File: src/rtl/z80_bus_cycler.sv
// Z80 pin-level machine-cycle generator: runs one accepted bus request as a T-state sequence
// with automatic and external wait states, refresh addressing and zero-gap back-to-back issue.
module z80_bus_cycler #(
    parameter int ADDR_W    = 16,
    parameter int DATA_W    = 8,
    parameter int RFSH_W    = 7,
    parameter int MEM_WAIT  = 0,
    parameter int IO_WAIT   = 1,
    parameter int INTA_WAIT = 2
) (
    input  logic              clk,
    input  logic              reset,
    input  logic              req_valid,
    output logic              req_ready,
    input  logic [2:0]        req_type,
    input  logic [ADDR_W-1:0] req_addr,
    input  logic [DATA_W-1:0] req_wdata,
    input  logic [ADDR_W-9:0] i_reg,
    output logic              rsp_valid,
    output logic [DATA_W-1:0] rsp_rdata,
    output logic [ADDR_W-1:0] A,
    input  logic [DATA_W-1:0] D_in,
    output logic [DATA_W-1:0] D_out,
    output logic              D_oe,
    output logic              nM1,
    output logic              nMREQ,
    output logic              nIORQ,
    output logic              nRD,
    output logic              nWR,
    output logic              nRFSH,
    input  logic              nWAIT
);
    typedef enum logic [2:0] {S_IDLE, S_T1, S_T2, S_TW, S_T3, S_T4} state_t;

    state_t            r_state, w_nstate;
    logic [2:0]        r_type;
    logic [ADDR_W-1:0] r_addr;
    logic [DATA_W-1:0] r_wdata;
    logic [7:0]        r_wcnt;
    logic [RFSH_W-1:0] r_rfsh;
    logic              r_rsp;
    logic [DATA_W-1:0] r_rdata;
    logic [5:0]        r_strb, w_strb;   // {nM1, nMREQ, nIORQ, nRD, nWR, nRFSH}
    logic [ADDR_W-1:0] r_a, w_a;
    logic [DATA_W-1:0] r_dout, w_dout;
    logic              r_doe, w_doe;

    logic              w_fi, w_nfi, w_null, w_ready, w_acc, w_t1;
    logic [2:0]        w_ntype;
    logic [ADDR_W-1:0] w_naddr;
    logic [DATA_W-1:0] w_nwdata;
    logic [7:0]        w_rf8;

    function automatic logic [7:0] wait_of(input logic [2:0] t);
        case (t)
            3'd0, 3'd1, 3'd2: return 8'(MEM_WAIT);
            3'd3, 3'd4:       return 8'(IO_WAIT);
            3'd5:             return 8'(INTA_WAIT);
            default:          return 8'd0;
        endcase
    endfunction

    assign w_fi   = (r_type == 3'd0) || (r_type == 3'd5);
    assign w_null = req_type[2] & req_type[1];
    // A null accepted in a non-fetch T3 would collide with that cycle's response pulse.
    assign w_ready = (r_state == S_IDLE) || (r_state == S_T4) ||
                     ((r_state == S_T3) && !w_fi && !w_null);
    assign req_ready = !reset && w_ready;
    assign w_acc     = req_valid && req_ready;

    assign w_ntype  = w_acc ? req_type  : r_type;
    assign w_naddr  = w_acc ? req_addr  : r_addr;
    assign w_nwdata = w_acc ? req_wdata : r_wdata;
    assign w_nfi    = (w_ntype == 3'd0) || (w_ntype == 3'd5);
    assign w_rf8    = 8'(r_rfsh);
    assign w_t1     = (w_nstate == S_T1);

    always_ff @(posedge clk) begin
        if (reset) r_state <= S_IDLE;
        else       r_state <= w_nstate;
    end

    always_comb begin
        w_nstate = r_state;
        case (r_state)
            S_T1:       w_nstate = S_T2;
            S_T2, S_TW: w_nstate = (|r_wcnt || !nWAIT) ? S_TW : S_T3;
            default: begin
                if (w_acc)                       w_nstate = w_null ? S_IDLE : S_T1;
                else if (r_state == S_T3 && w_fi) w_nstate = S_T4;
                else                             w_nstate = S_IDLE;
            end
        endcase
    end

    // Pin values for the upcoming T-state; registered below so strobes never glitch.
    always_comb begin
        w_strb = 6'h3F;
        w_a    = r_a;
        w_dout = r_dout;
        w_doe  = 1'b0;
        if ((w_nstate == S_T3 || w_nstate == S_T4) && w_nfi) begin
            w_strb = 6'b101110;
            w_a    = {i_reg, w_rf8};
        end else if (w_nstate != S_IDLE) begin
            w_a = w_naddr;
            case (w_ntype)
                3'd0: w_strb = 6'b001011;
                3'd1: w_strb = 6'b101011;
                3'd2: begin
                    w_strb = {4'b1011, w_t1, 1'b1};
                    w_doe  = 1'b1;
                    w_dout = w_nwdata;
                end
                3'd3: w_strb = {2'b11, w_t1, w_t1, 2'b11};
                3'd4: begin
                    w_strb = {2'b11, w_t1, 1'b1, w_t1, 1'b1};
                    w_doe  = 1'b1;
                    w_dout = w_nwdata;
                end
                3'd5: w_strb = {2'b01, (w_nstate != S_TW), 3'b111};
                default: ;
            endcase
        end
    end

    always_ff @(posedge clk) begin
        if (reset) begin
            r_type  <= '0;
            r_addr  <= '0;
            r_wdata <= '0;
            r_wcnt  <= '0;
            r_rfsh  <= '0;
            r_rsp   <= 1'b0;
            r_rdata <= '0;
            r_strb  <= 6'h3F;
            r_a     <= '0;
            r_dout  <= '0;
            r_doe   <= 1'b0;
        end else begin
            r_strb <= w_strb;
            r_a    <= w_a;
            r_dout <= w_dout;
            r_doe  <= w_doe;
            r_rsp  <= 1'b0;
            if (w_acc) begin
                r_type  <= req_type;
                r_addr  <= req_addr;
                r_wdata <= req_wdata;
            end
            if (r_state == S_T1)
                r_wcnt <= wait_of(r_type);
            else if (w_nstate == S_TW && |r_wcnt)
                r_wcnt <= r_wcnt - 8'd1;
            if (r_state == S_T4)
                r_rfsh <= r_rfsh + 1'b1;
            if (w_fi && (r_state == S_T2 || r_state == S_TW) && w_nstate == S_T3) begin
                r_rdata <= D_in;
                r_rsp   <= 1'b1;
            end
            if (r_state == S_T3 && !w_fi) begin
                r_rsp <= 1'b1;
                if (r_type == 3'd1 || r_type == 3'd3) r_rdata <= D_in;
            end
            if (w_acc && w_null) begin
                r_rsp   <= 1'b1;
                r_rdata <= '1;
            end
        end
    end

    assign {nM1, nMREQ, nIORQ, nRD, nWR, nRFSH} = r_strb;
    assign A         = r_a;
    assign D_out     = r_dout;
    assign D_oe      = r_doe;
    assign rsp_valid = r_rsp;
    assign rsp_rdata = r_rdata;
endmodule

File: config.mk
export PLATFORM = ihp-sg13g2
export DESIGN_NAME = z80_bus_cycler
export DESIGN_NICKNAME = d
export VERILOG_FILES = /design/src/rtl/z80_bus_cycler.sv
export SDC_FILE = /design/constraint.sdc
export NUM_CORES = 1
export LEC_CHECK = 0
export ABC_AREA = 1
export BUFFER_PORTS_ARGS = -buffer_cell sg13g2_buf_2
export CAP_MARGIN = 20
export CORE_MARGIN = 22
export CORE_UTILIZATION = 50
export CTS_CLUSTER_SIZE = 5
export DETAILED_ROUTE_END_ITERATION = 6
export HOLD_SLACK_MARGIN = 0.02
export PLACE_DENSITY_LB_ADDON = 0.3
export SLEW_MARGIN = 20
export SYNTH_ARGS = -nofsm -noshare
export SYNTH_HDL_FRONTEND = slang
export SYNTH_SLANG_ARGS = --single-unit
File: constraint.sdc
create_clock -name clk -period 1.6 [get_ports clk]
set_input_delay 0.32 -clock clk [delete_from_list [all_inputs] [get_ports clk]]
set_output_delay 0.32 -clock clk [all_outputs]
set_load 0.01 [all_outputs]
Word-level counts from Yosys, hierarchy flattened. Cells that the tools add are included. W data, S select, Z words.

Add/sub/neg operators: 2. Bitwise operators: 3. Reductions and logical operators: 35. Eq/ne operators: 19. Mux-type cells: 24.

Operator list (number): $mux W8 (7); $mux W16 (3); $pmux W6 S6 (1); $eq A3 B3 Y1 const B (8); $eq A3 B2 Y1 const B (6); $eq A3 B1 Y1 const B (4); $mux W3 (4); $logic_and A1 B1 Y1 (10); $mux W5 (2); $logic_not A3 Y1 (3); $logic_or A1 B1 Y1 (8); $reduce_or A2 Y1 (4); $reduce_or A8 Y1 (1); $sub A8 B1 Y8 const B (1); $add A7 B1 Y7 const B (1); $pmux W3 S2 (1); $mux W1 (5); $logic_not A1 Y1 (4); $pmux W2 S2 (1); $reduce_bool A2 Y1 (2); $ne A3 B2 Y1 const B (1); $reduce_and A3 Y1 (1); $reduce_bool A3 Y1 (1); $reduce_or A3 Y1 (1); other kinds (2) (3).

Bits in registers: 85. Word-level logic and storage cells: 97. Output and inout port bits: 41.

Logic depth before layout (Yosys ltp). Gate-level depths: netlist (run 1).

Depth in word-level cells: 16. Gate-level depth with buffers: 18.

Worst setup path before layout (run 1). Ideal clock, no wire load.

Path kind: register to register. From: reg r_type[0]. To: reg r_a[10], in the netlist A[10]. Required time: 1.482 ns. Library setup time: 0.118 ns. Stages on the path, launching flop included: 18. Data arrival time: 1.395 ns. Path slack: 0.087 ns. Path buffers: 3. Path through: dfrbpq_1 -> nand2_1 -> nor2b_2 -> nor2_2 -> nand3_1 -> nand2_2 -> nand3_1 -> buf_8 -> nor2b_2 -> nor2_2 -> nand3_1 -> nand2_2 -> nand2_2 -> buf_8 -> buf_16 -> nand2b_2 -> nor2b_1 -> nor2b_2.

Longest elaborated chain between the ends: 14. Elaborated cells on any way between the ends: 26. Those cells by class: 4 x eq/ne; 7 x mux; 15 x reduce/logical.

Ends and longest elaborated chain: start, declared (RTL line 36) `logic [2:0] r_type;`; start signal, assigned (RTL line 147) `r_type <= req_type;`; $eq A3 B3 Y1 / $logic_not A3 Y1 (equally long branches) (RTL line 63) `assign w_fi = (r_type == 3'd0) || (r_type == 3'd5);`; $logic_or A1 B1 Y1 (RTL line 63); $logic_not A1 Y1 (RTL line 67) `((r_state == S_T3) && !w_fi && !w_null);`; $logic_and A1 B1 Y1 (2 in a row) (RTL line 67); $logic_or A1 B1 Y1 (RTL line 66) `assign w_ready = (r_state == S_IDLE) || (r_state == S_T4) ||`; $logic_and A1 B1 Y1 (RTL line 68) `assign req_ready = !reset && w_ready;`; $logic_and A1 B1 Y1 (RTL line 69) `assign w_acc = req_valid && req_ready;`; $mux W3 (RTL line 89) `if (w_acc) w_nstate = w_null ? S_IDLE : S_T1;`; $pmux W3 S2 (RTL line 85) `case (r_state)`; $eq A3 B3 Y1 (RTL line 102) `if ((w_nstate == S_T3 || w_nstate == S_T4) && w_nfi) begin`; $logic_or A1 B1 Y1 (RTL line 102); $logic_and A1 B1 Y1 (RTL line 102); $mux W16 / $reduce_bool A2 Y1 (equally long branches); end signal, assigned (RTL line 142) `r_a <= w_a;`; end, declared (RTL line 44) `logic [ADDR_W-1:0] r_a, w_a;`.

Several ways; a longest one is shown, not always the timed one. The select of a mux whose other input is x is not followed. A chain may end at the register's enable or synchronous reset.

Worst setup path after layout (run 1).
From: reg r_state[2]. To: reg r_a[13], in the netlist A[13].

Longest elaborated chain between the ends: 12. Elaborated cells on any way between the ends: 30. Those cells by class: 8 x eq/ne; 7 x mux; 15 x reduce/logical.

Ends and longest elaborated chain: start, declared (RTL line 35) `state_t r_state, w_nstate;`; start signal, assigned (RTL line 80) `else r_state <= w_nstate;`; $eq A3 B3 Y1 (RTL line 67, 90); $logic_and A1 B1 Y1 (2 in a row) (RTL line 67); $logic_or A1 B1 Y1 (RTL line 66); $logic_and A1 B1 Y1 (RTL line 68); $logic_and A1 B1 Y1 (RTL line 69); $mux W3 (RTL line 89); $pmux W3 S2 (RTL line 85); $eq A3 B3 Y1 (RTL line 102); $logic_or A1 B1 Y1 (RTL line 102); $logic_and A1 B1 Y1 (RTL line 102); $mux W16 / $reduce_bool A2 Y1 (equally long branches).

Several ways; a longest one is shown, not always the timed one. The select of a mux whose other input is x is not followed.

==> results of run 1 <==
## power by group
group	internal (W)	switching, W
Clock	0.000774	0.000554
Combinational	0.000437	0.000456
Sequential	0.00309	0.0000521
Total	0.00430	0.00106
## sequential cells by signal, indices dropped and copies added, names as in the netlist
register and cells:
r_wcnt 8, r_addr 16, D_oe 1, A 16, rsp_valid 1, D_out 8, rsp_rdata 8, r_state 3
r_type 3, r_wdata 8, r_strb 6, r_rfsh 7
## stage by stage
| stage | instances | setup WS [ps] | TNS, ps |
|---|---|---|---|
| after floorplan | 585 | 86.9 | 0 |
| after global placement | 718 | -27.0 | -249 |
| after detailed placement | 718 | -71.8 | -1080 |
| after CTS | 751 | 6.01 | 0 |
| after global routing | 766 | -129 | -2810 |
| final | 766 | -21.1 | -41.8 |
## worst max-delay path by stage
stage,startpoint,end,slack [ps],depth (start not counted)
6_report,r_state[2],A[13],-20,14
4_1_cts,r_type[0],A[13],6,16
2_1_floorplan,r_type[0],A[10],90,17
5_1_grt,r_type[1],A[13],-130,15
3_3_place_gp,req_type[2],A[9],-30,15
3_5_place_dp,req_type[2],A[13],-70,15
## cell usage after synthesis, types with 2 or more instances
master	number
dfrbpq_1	85
nand2_1	51
nor2_1	50
a21oi_1	47
inv_1	41
nor2b_1	41
nand2b_1	33
o21ai_1	32
nand3_1	24
nor3_1	24
buf_1	15
nor2b_2	11
nand2b_2	8
nand2_2	7
nand4_1	5
nor2_2	4
a22oi_1	3
buf_2	3
buf_4	3
buf_8	3
inv_2	3
and2_1	2
## metal layers
metal   GRT usage  wire length (um)  share of wire  vias up
Metal2      0.200              8980           0.58     1658
Metal4    0.00190               630          0.040        0
Metal5          0                 0              0        -
Metal1          -                 -              -     2113
Metal3      0.104              5990           0.38      105
## cells in the final DEF, fill, tap and decap left out
master	instances
dfrbpq_1	81
nand2_1	45
a22oi_1	3
dfrbpq_2	4
o21ai_1	32
nor2b_1	36
nor3_1	16
tiehi	85
nor2_1	48
nor2_2	6
a21oi_1	45
buf_4	2
buf_8	27
nand2b_1	33
nand3b_1	1
and2_1	2
nand2b_2	8
nor4_2	1
inv_1	51
nand4_1	5
nor2b_2	16
nand2_2	13
a21oi_2	2
inv_4	1
inv_2	4
buf_1	68
nor3_2	9
nand3_1	24
buf_2	98
## kinds of logic after synthesis
| family | count (synthesis) |
|---|---|
| compound gates | 82 |
| simple gates | 263 |
| buf+inv | 70 |
| flops | 85 |
| other cells | 1 |
## worst min-delay path, cell delays in order
cell	delay [ps]
buf_2	60
a21oi_1	60
a21oi_1	50
## cell type report
type,instances,area [sq um]
clock buffers,17,392
fillers,753,4740
repair buffers,178,1660
inverters,45,258
tie cells,85,617
multi-input cells,345,3200
clock inverters,11,59.9
flip-flops and latches,85,4170
## timing repair
action	in CTS	in global routing
setup endpoints to repair	24	42
setup buffers	5	16
gates resized for setup	5	37
hold buffers	0	0
pin swaps	2	8
==> results.json, run 1 <==
{
  "drv_fanout": 1,
  "path_clk_slew_ps": 40,
  "crit_buf_inv": 3,
  "final_cell_area_sq_um": 10400,
  "final_core_util": 0.686,
  "synth.area.top_cells": "dfrbpq_1 53%, a21oi_1 5.5%, nor2b_1 4.8%",
  "clock_skew_ps": 6.53,
  "htreeDepth": 4,
  "dp_hpwl_um": 12100,
  "r2r-end": "A[13]",
  "status": "finished with violations",
  "grt_pass1_vias": 3876,
  "cp-start-kind": "flip-flop",
  "nWellTaps": 0,
  "fp.dieH_um": 169,
  "drive_gt1_frac": 0.249,
  "crit_required_ps": 1820,
  "nets": 804,
  "synth_xor_area_frac": 0,
  "row_count": 32,
  "clock-sinks": 85,
  "pin_count": 88,
  "crit_top_cell": "nand2_2",
  "min_to": "rsp_rdata[5]",
  "grt_max_degree": 17,
  "power.density_nw_per_um2": 518,
  "ys_seq_area_frac": 0.534,
  "clock_path_buffers": 2,
  "max_stage_delay_ps": 210,
  "crit_type": "reg2reg",
  "synth_largest_area_cell": "dfrbpq_1",
  "drtIter0Drc": 156,
  "slew_violations": 0,
  "core_area_sq_um": 15100,
  "grt_setup_unrepaired": "true",
  "post_drt_via_cell_ratio": 5.06,
  "synthCells": 501,
  "firstDrtPassIters": 4,
  "crit_family": "simple AND/OR/NAND/NOR gates",
  "min_path_cells": 3,
  "synth_compound_area_frac": 0.0961,
  "synth_simple_gate_area_frac": 0.298,
  "wire_per_inst_um": 20.4,
  "start_util": 0.517,
  "fin_crit_ps": 1620,
  "crit_chain": "inv_2, nor3_2, nand3_1, nand2_2, buf_2, nand4_1, nand2_2, nand3_1, nand2_2, nand2_2, buf_8, nand2b_2, nor2b_1, nor2b_2",
  "hold_viol": 0,
  "gp_congestion": 0.525,
  "grt_overflow_total": 0,
  "cts_tree": "built",
  "routed_wirelength_um": 15600,
  "r2r-start": "r_state[2]",
  "ys_ff_latch": 85,
  "die_x_um": 169,
  "hold_slack_ps": 198,
  "setup_slack_ps": -21.1,
  "worstHoldStart": "D_in[5]",
  "power_w": 0.00537,
  "slew_headroom": 0.907,
  "syn_to_final_growth_pct": 32.8,
  "numPortBuffers": 87,
  "crit_fanout": 6,
  "cp_slowest_cell": "dfrbpq_2",
  "clock_latency_ps": 330,
  "worstPathArrival_ps": 1840,
  "ys_types": 28,
  "tightest_slew_ps": 232,
  "period_share": 1.01,
  "avgSynthCellArea_sq_um": 15.6,
  "fmax_mhz": 617,
  "syn_area_sq_um": 7800,
  "antenna_left": 0,
  "r2r_slack_ps": -20,
  "n_antenna_cell": 0,
  "max-cap-violations": 0,
  "grt_antenna_before_repair": 0,
  "synth_flop_cell": "dfrbpq_1",
  "vias": 3876,
  "cp-end-kind": "flip-flop",
  "dpl_cell_area_sq_um": 9560,
  "ys_warn_count": 1,
  "cts_buffers": 17,
  "grt_pass1_wl_um": 24000,
  "synthDominantCellAreaShare": 0.534,
  "die_area_sq_um": 28500,
  "cts-root-buf": "buf_4",
  "power.leakage_nw": 358,
  "rr_worst_depth": 14,
  "violations": "fanout limit, setup timing",
  "grt_usage": 0.0734,
  "drc_errors": 0,
  "synth.mux.area_fraction": 0,
  "hold_path_class": "in2reg",
  "synth_comb_area_leader": "simple AND/OR/NAND/NOR gates",
  "setup_viol": 5,
  "irDropWorstVdd_mv": 7.80
}
(Power assumes the default switching activity.)
==> inputs of run 2 (changes only) <==
Settings changed: CORE_UTILIZATION 50 to 55, CTS_BUF_LIST from default to sg13g2_buf_8.
Clock period 1.6 ns to 1.8 ns, I/O delays scaled along.
==> run 2 against run 1 <==
Effect of this change: the flow finishes with violations (fanout limit); clock skew down 2.0 ps; final area is 5.2% lower; critical path depth down 3; flip-flop and latch count unchanged; global-route usage is 0.43 points higher; non-clock buffer count down 39; critical endpoint is now A[15]; highest routed layer unchanged.
==> results.json, run 2 (synthesis gave the netlist of run 1 again) <==
{
  "dp_hpwl_um": 11800,
  "power.density_nw_per_um2": 477,
  "antenna_left": 0,
  "dpl_cell_area_sq_um": 9270,
  "crit_type": "reg2reg",
  "drtIter0Drc": 221,
  "max-cap-violations": 0,
  "max_stage_delay_ps": 210,
  "crit_required_ps": 1910,
  "core_area_sq_um": 13900,
  "htreeDepth": 4,
  "final_core_util": 0.707,
  "grt_overflow_total": 0,
  "clock_latency_ps": 230,
  "numPortBuffers": 87,
  "crit_chain": "nor4_1, nand2_1, nor3_1, nand2_1, nor3_1, nand2b_1, nand2_2, buf_4, nand2b_2, nor2b_1, nor2b_2",
  "cp_slowest_cell": "dfrbpq_1",
  "dp_worst_setup_slack_ps": -29.9,
  "routed_wirelength_um": 14900,
  "die_x_um": 163,
  "final_cell_area_sq_um": 9820,
  "start_util": 0.561,
  "setup_slack_ps": 114,
  "nets": 765,
  "grt_setup_unrepaired": "true",
  "setup_viol": 0,
  "firstDrtPassIters": 4,
  "worstPathArrival_ps": 1800,
  "power.leakage_nw": 307,
  "slew_headroom": 0.919,
  "cp-start-kind": "flip-flop",
  "grt_max_degree": 17,
  "grt_antenna_before_repair": 0,
  "power_w": 0.00468,
  "nWellTaps": 0,
  "grt_pass1_vias": 3745,
  "clock_skew_ps": 4.56,
  "rr_worst_depth": 11,
  "cp-end-kind": "flip-flop",
  "irDropWorstVdd_mv": 6.65,
  "syn_to_final_growth_pct": 25.9,
  "hold_viol": 0,
  "crit_fanout": 6,
  "setup_tns_ps": 0,
  "hold_path_class": "reg2reg",
  "clock_path_buffers": 2,
  "cts-root-buf": "buf_8",
  "final_cell_mix": "92 x buf_2, 85 x tiehi, 83 x dfrbpq_1",
  "die_area_sq_um": 26600,
  "drive_gt1_frac": 0.215,
  "path_clk_slew_ps": 30,
  "grt_usage": 0.0777,
  "fin_crit_ps": 1690,
  "vias": 3710,
  "pin_count": 88,
  "fmax_mhz": 593,
  "final_common_cell": "buf_2",
  "grt_pass1_wl_um": 23300,
  "n_antenna_cell": 0,
  "post_drt_via_cell_ratio": 5.10,
  "wire_per_inst_um": 20.5,
  "drc_errors": 0,
  "cts_tree": "built",
  "violations": "fanout limit",
  "slew_violations": 0,
  "cts_buffers": 17,
  "clock-sinks": 85,
  "min_path_cells": 2,
  "tightest_slew_ps": 204,
  "status": "finished with violations",
  "gp_congestion": 0.538,
  "period_share": 0.937,
  "fp.dieH_um": 163,
  "row_count": 31,
  "drv_fanout": 1
}
## run 2: cell count changes in the layout (fill, tap and decap cells not counted), sizes merged
cell / delta
buf: -39
## run 2: metal layers
layer | global-route usage | routed length, um
Metal5 | 0 | 0
Metal4 | 0.000173 | 493
Metal3 | 0.107 | 5620
Metal2 | 0.217 | 8790
## run 2: worst paths after layout
path	slack, ps	from	to
max	110	r_wcnt[0]	A[15]
min	290	r_wcnt[7]	r_wcnt[7]
max reg2reg	110	r_wcnt[0]	A[15]
min reg2reg	290	r_wcnt[7]	r_wcnt[7]
## run 2: repair_timing
action	4_1_cts	5_1_grt
gates resized for setup	0	16
setup endpoints to repair	0	25
hold buffers	0	0
setup buffers	0	5
## run 2: cell type report
class / count / area [sq um]
clock buffer: 17 / 401
timing repair buffer: 139 / 1220
clock inverter: 11 / 59.9
sequential: 85 / 4170
fill: 679 / 4070
inverter: 45 / 258
multi-input combinational: 345 / 3100
tie: 85 / 617
## run 2: critical path, delay by kind of cell (launching register included)
kind / cells / cell delay, ps
buf+inv: 1 / 130
simple gates: 10 / 1240
flops: 1 / 210
## run 2: through the flow
| stage | instances | hold slack (ps) |
|---|---|---|
| floorplan | 585 | 259 |
| global placement | 694 | 271 |
| detailed placement | 694 | 276 |
| CTS | 722 | 285 |
| global route | 727 | 299 |
| finish | 727 | 287 |
## run 2: power breakdown
group | internal, W | switching, W
Clock | 0.000705 | 0.000488
Combinational | 0.000317 | 0.000372
Sequential | 0.00275 | 0.0000472
Total | 0.00377 | 0.000906
==> inputs of run 3 (changes only) <==
Settings changed: BUFFER_PORTS_ARGS -buffer_cell sg13g2_buf_2 to -buffer_cell sg13g2_buf_4, CTS_BUF_LIST sg13g2_buf_8 to default.
==> run 3 against run 2 <==
Effect of this change: the run still ends with fanout limit unresolved; via count increased by 1.6%; largest power group unchanged; fmax decreased by 1.7%; final area increased by 6.5%; highest routed layer unchanged; critical endpoint is now A[4].
==> results.json, run 3 (synthesis gave the netlist of run 1 again) <==
{
  "wl_metal3_um": 5790,
  "die_area_sq_um": 26600,
  "routed_wirelength_um": 15500,
  "grt_usage": 0.0793,
  "syn_to_final_growth_pct": 34.1,
  "clock_skew_ps": 4.85,
  "nets": 773,
  "dpl_cell_area_sq_um": 9770,
  "place_inst": 690,
  "crit_required_ps": 2010,
  "period_share": 0.953,
  "tightest_slew_ps": 212,
  "route.layer.metal2.wl_um": 9300,
  "grt_overflow_total": 0,
  "firstDrtPassIters": 4,
  "grt_antenna_before_repair": 0,
  "r2r_slack_ps": 80,
  "path_clk_slew_ps": 40,
  "clock-sinks": 85,
  "row_count": 31,
  "gp_congestion": 0.533,
  "nWellTaps": 0,
  "max-cap-violations": 0,
  "drc_errors": 0,
  "wire_per_inst_um": 21.1,
  "drv_fanout": 1,
  "crit_type": "reg2reg",
  "final_cell_mix": "90 x buf_4, 85 x tiehi, 81 x dfrbpq_1",
  "hold_viol": 0,
  "dp_hpwl_um": 12200,
  "power.density_nw_per_um2": 458,
  "dp_worst_setup_slack_ps": -43.1,
  "status": "finished with violations",
  "crit_fanout": 8,
  "antenna_left": 0,
  "cp-start-kind": "flip-flop",
  "drive_gt1_frac": 0.231,
  "crit_chain": "inv_2, nor2b_2, nor2_2, nand3_1, nand2_2, nand3_1, buf_2, nor2b_2, nor2_2, nand3_1, nand2_2, nand2_2, buf_8, nand2b_1, nor2b_2, nor2b_1",
  "cts_tree": "built",
  "metal4WireLength_um": 400,
  "grt_pass1_vias": 3704,
  "final_common_cell": "buf_4",
  "crit_family": "simple AND/OR/NAND/NOR gates",
  "power.leakage_nw": 286,
  "setup_slack_ps": 83.7,
  "grt_max_degree": 17,
  "fmax_mhz": 583,
  "cts_buffers": 17,
  "pin_count": 88,
  "numPortBuffers": 87,
  "vias": 3769,
  "fin_crit_ps": 1720,
  "irDropWorstVdd_mv": 9.83,
  "htreeDepth": 4,
  "die_x_um": 163,
  "cp_slowest_cell": "dfrbpq_2",
  "fp.dieH_um": 163,
  "cp-end-kind": "flip-flop",
  "violations": "fanout limit",
  "fillCellCount": 630,
  "slew_headroom": 0.916,
  "drtIter0Drc": 165,
  "slew_violations": 0,
  "n_antenna_cell": 0,
  "max_stage_delay_ps": 210,
  "clock_latency_ps": 340,
  "clock_path_buffers": 2,
  "crit_buf_inv": 3,
  "cts-root-buf": "buf_4",
  "setup_viol": 0,
  "grt_pass1_wl_um": 23600,
  "final_cell_area_sq_um": 10500,
  "instances_no_fill": 735,
  "hold_path_class": "in2reg",
  "post_drt_via_cell_ratio": 5.13,
  "core_area_sq_um": 13900,
  "worstPathArrival_ps": 1930,
  "setup_tns_ps": 0,
  "start_util": 0.561
}
-- run 3: changes by cell type in the layout (fill, tap and decap cells not counted), moves of 2 or more --
cell and change:
buf_8 +4, nor2b_2 +3, dfrbpq_2 +2, dfrbpq_1 -2
buf_4 +88, nor2b_1 -3, buf_2 -85
-- run 3: where the power goes --
group / internal (W) / total [W] / switching, W
registers: 0.00275 / 0.00280 / 0.0000505
logic: 0.000414 / 0.000804 / 0.000390
clock network: 0.000689 / 0.00118 / 0.000492
total: 0.00385 / 0.00478 / 0.000933
-- run 3: final cells by class --
| type | count | area (sq um) | share of cell area |
|---|---|---|---|
| clock buffers | 17 | 392 | 0.0375 |
| clock inverters | 11 | 59.9 | 0.00573 |
| inverters | 45 | 256 | 0.0245 |
| multi-input cells | 345 | 3120 | 0.298 |
| flip-flops and latches | 85 | 4170 | 0.399 |
| tie cells | 85 | 617 | 0.0590 |
| repair buffers | 147 | 1840 | 0.176 |
-- run 3: per-stage QoR --
step	util	hold slack, ps	total power [W]
floorplan	-	259	0.00326
global placement	0.703	269	0.00355
detailed placement	0.703	284	0.00357
CTS	0.737	174	0.00476
global route	0.753	167	0.00496
finish	0.753	184	0.00478
-- run 3: final timing paths --
| kind | from | cells after the start | endpoint |
|---|---|---|---|
| hold / removal | reset | 2 | r_addr[7] |
| setup / recovery | r_type[1] | 16 | A[4] |
| hold reg to reg | r_rfsh[6] | 1 | r_rfsh[6] |
| setup reg to reg | r_type[1] | 16 | A[4] |
-- run 3: layer usage --
metal	vias to the layer above	part of all wire	GRT usage
Metal4	0	0.026	0
Metal2	1646	0.60	0.227
Metal5	-	0	0
Metal1	2047	-	-
Metal3	76	0.37	0.105
-- run 3: repair_timing --
item | CTS | global route
setup buffers | 1 | 16
pin swaps | 1 | 9
hold buffers | 0 | 0
setup endpoints to repair | 2 | 33
gates resized for setup | 3 | 25
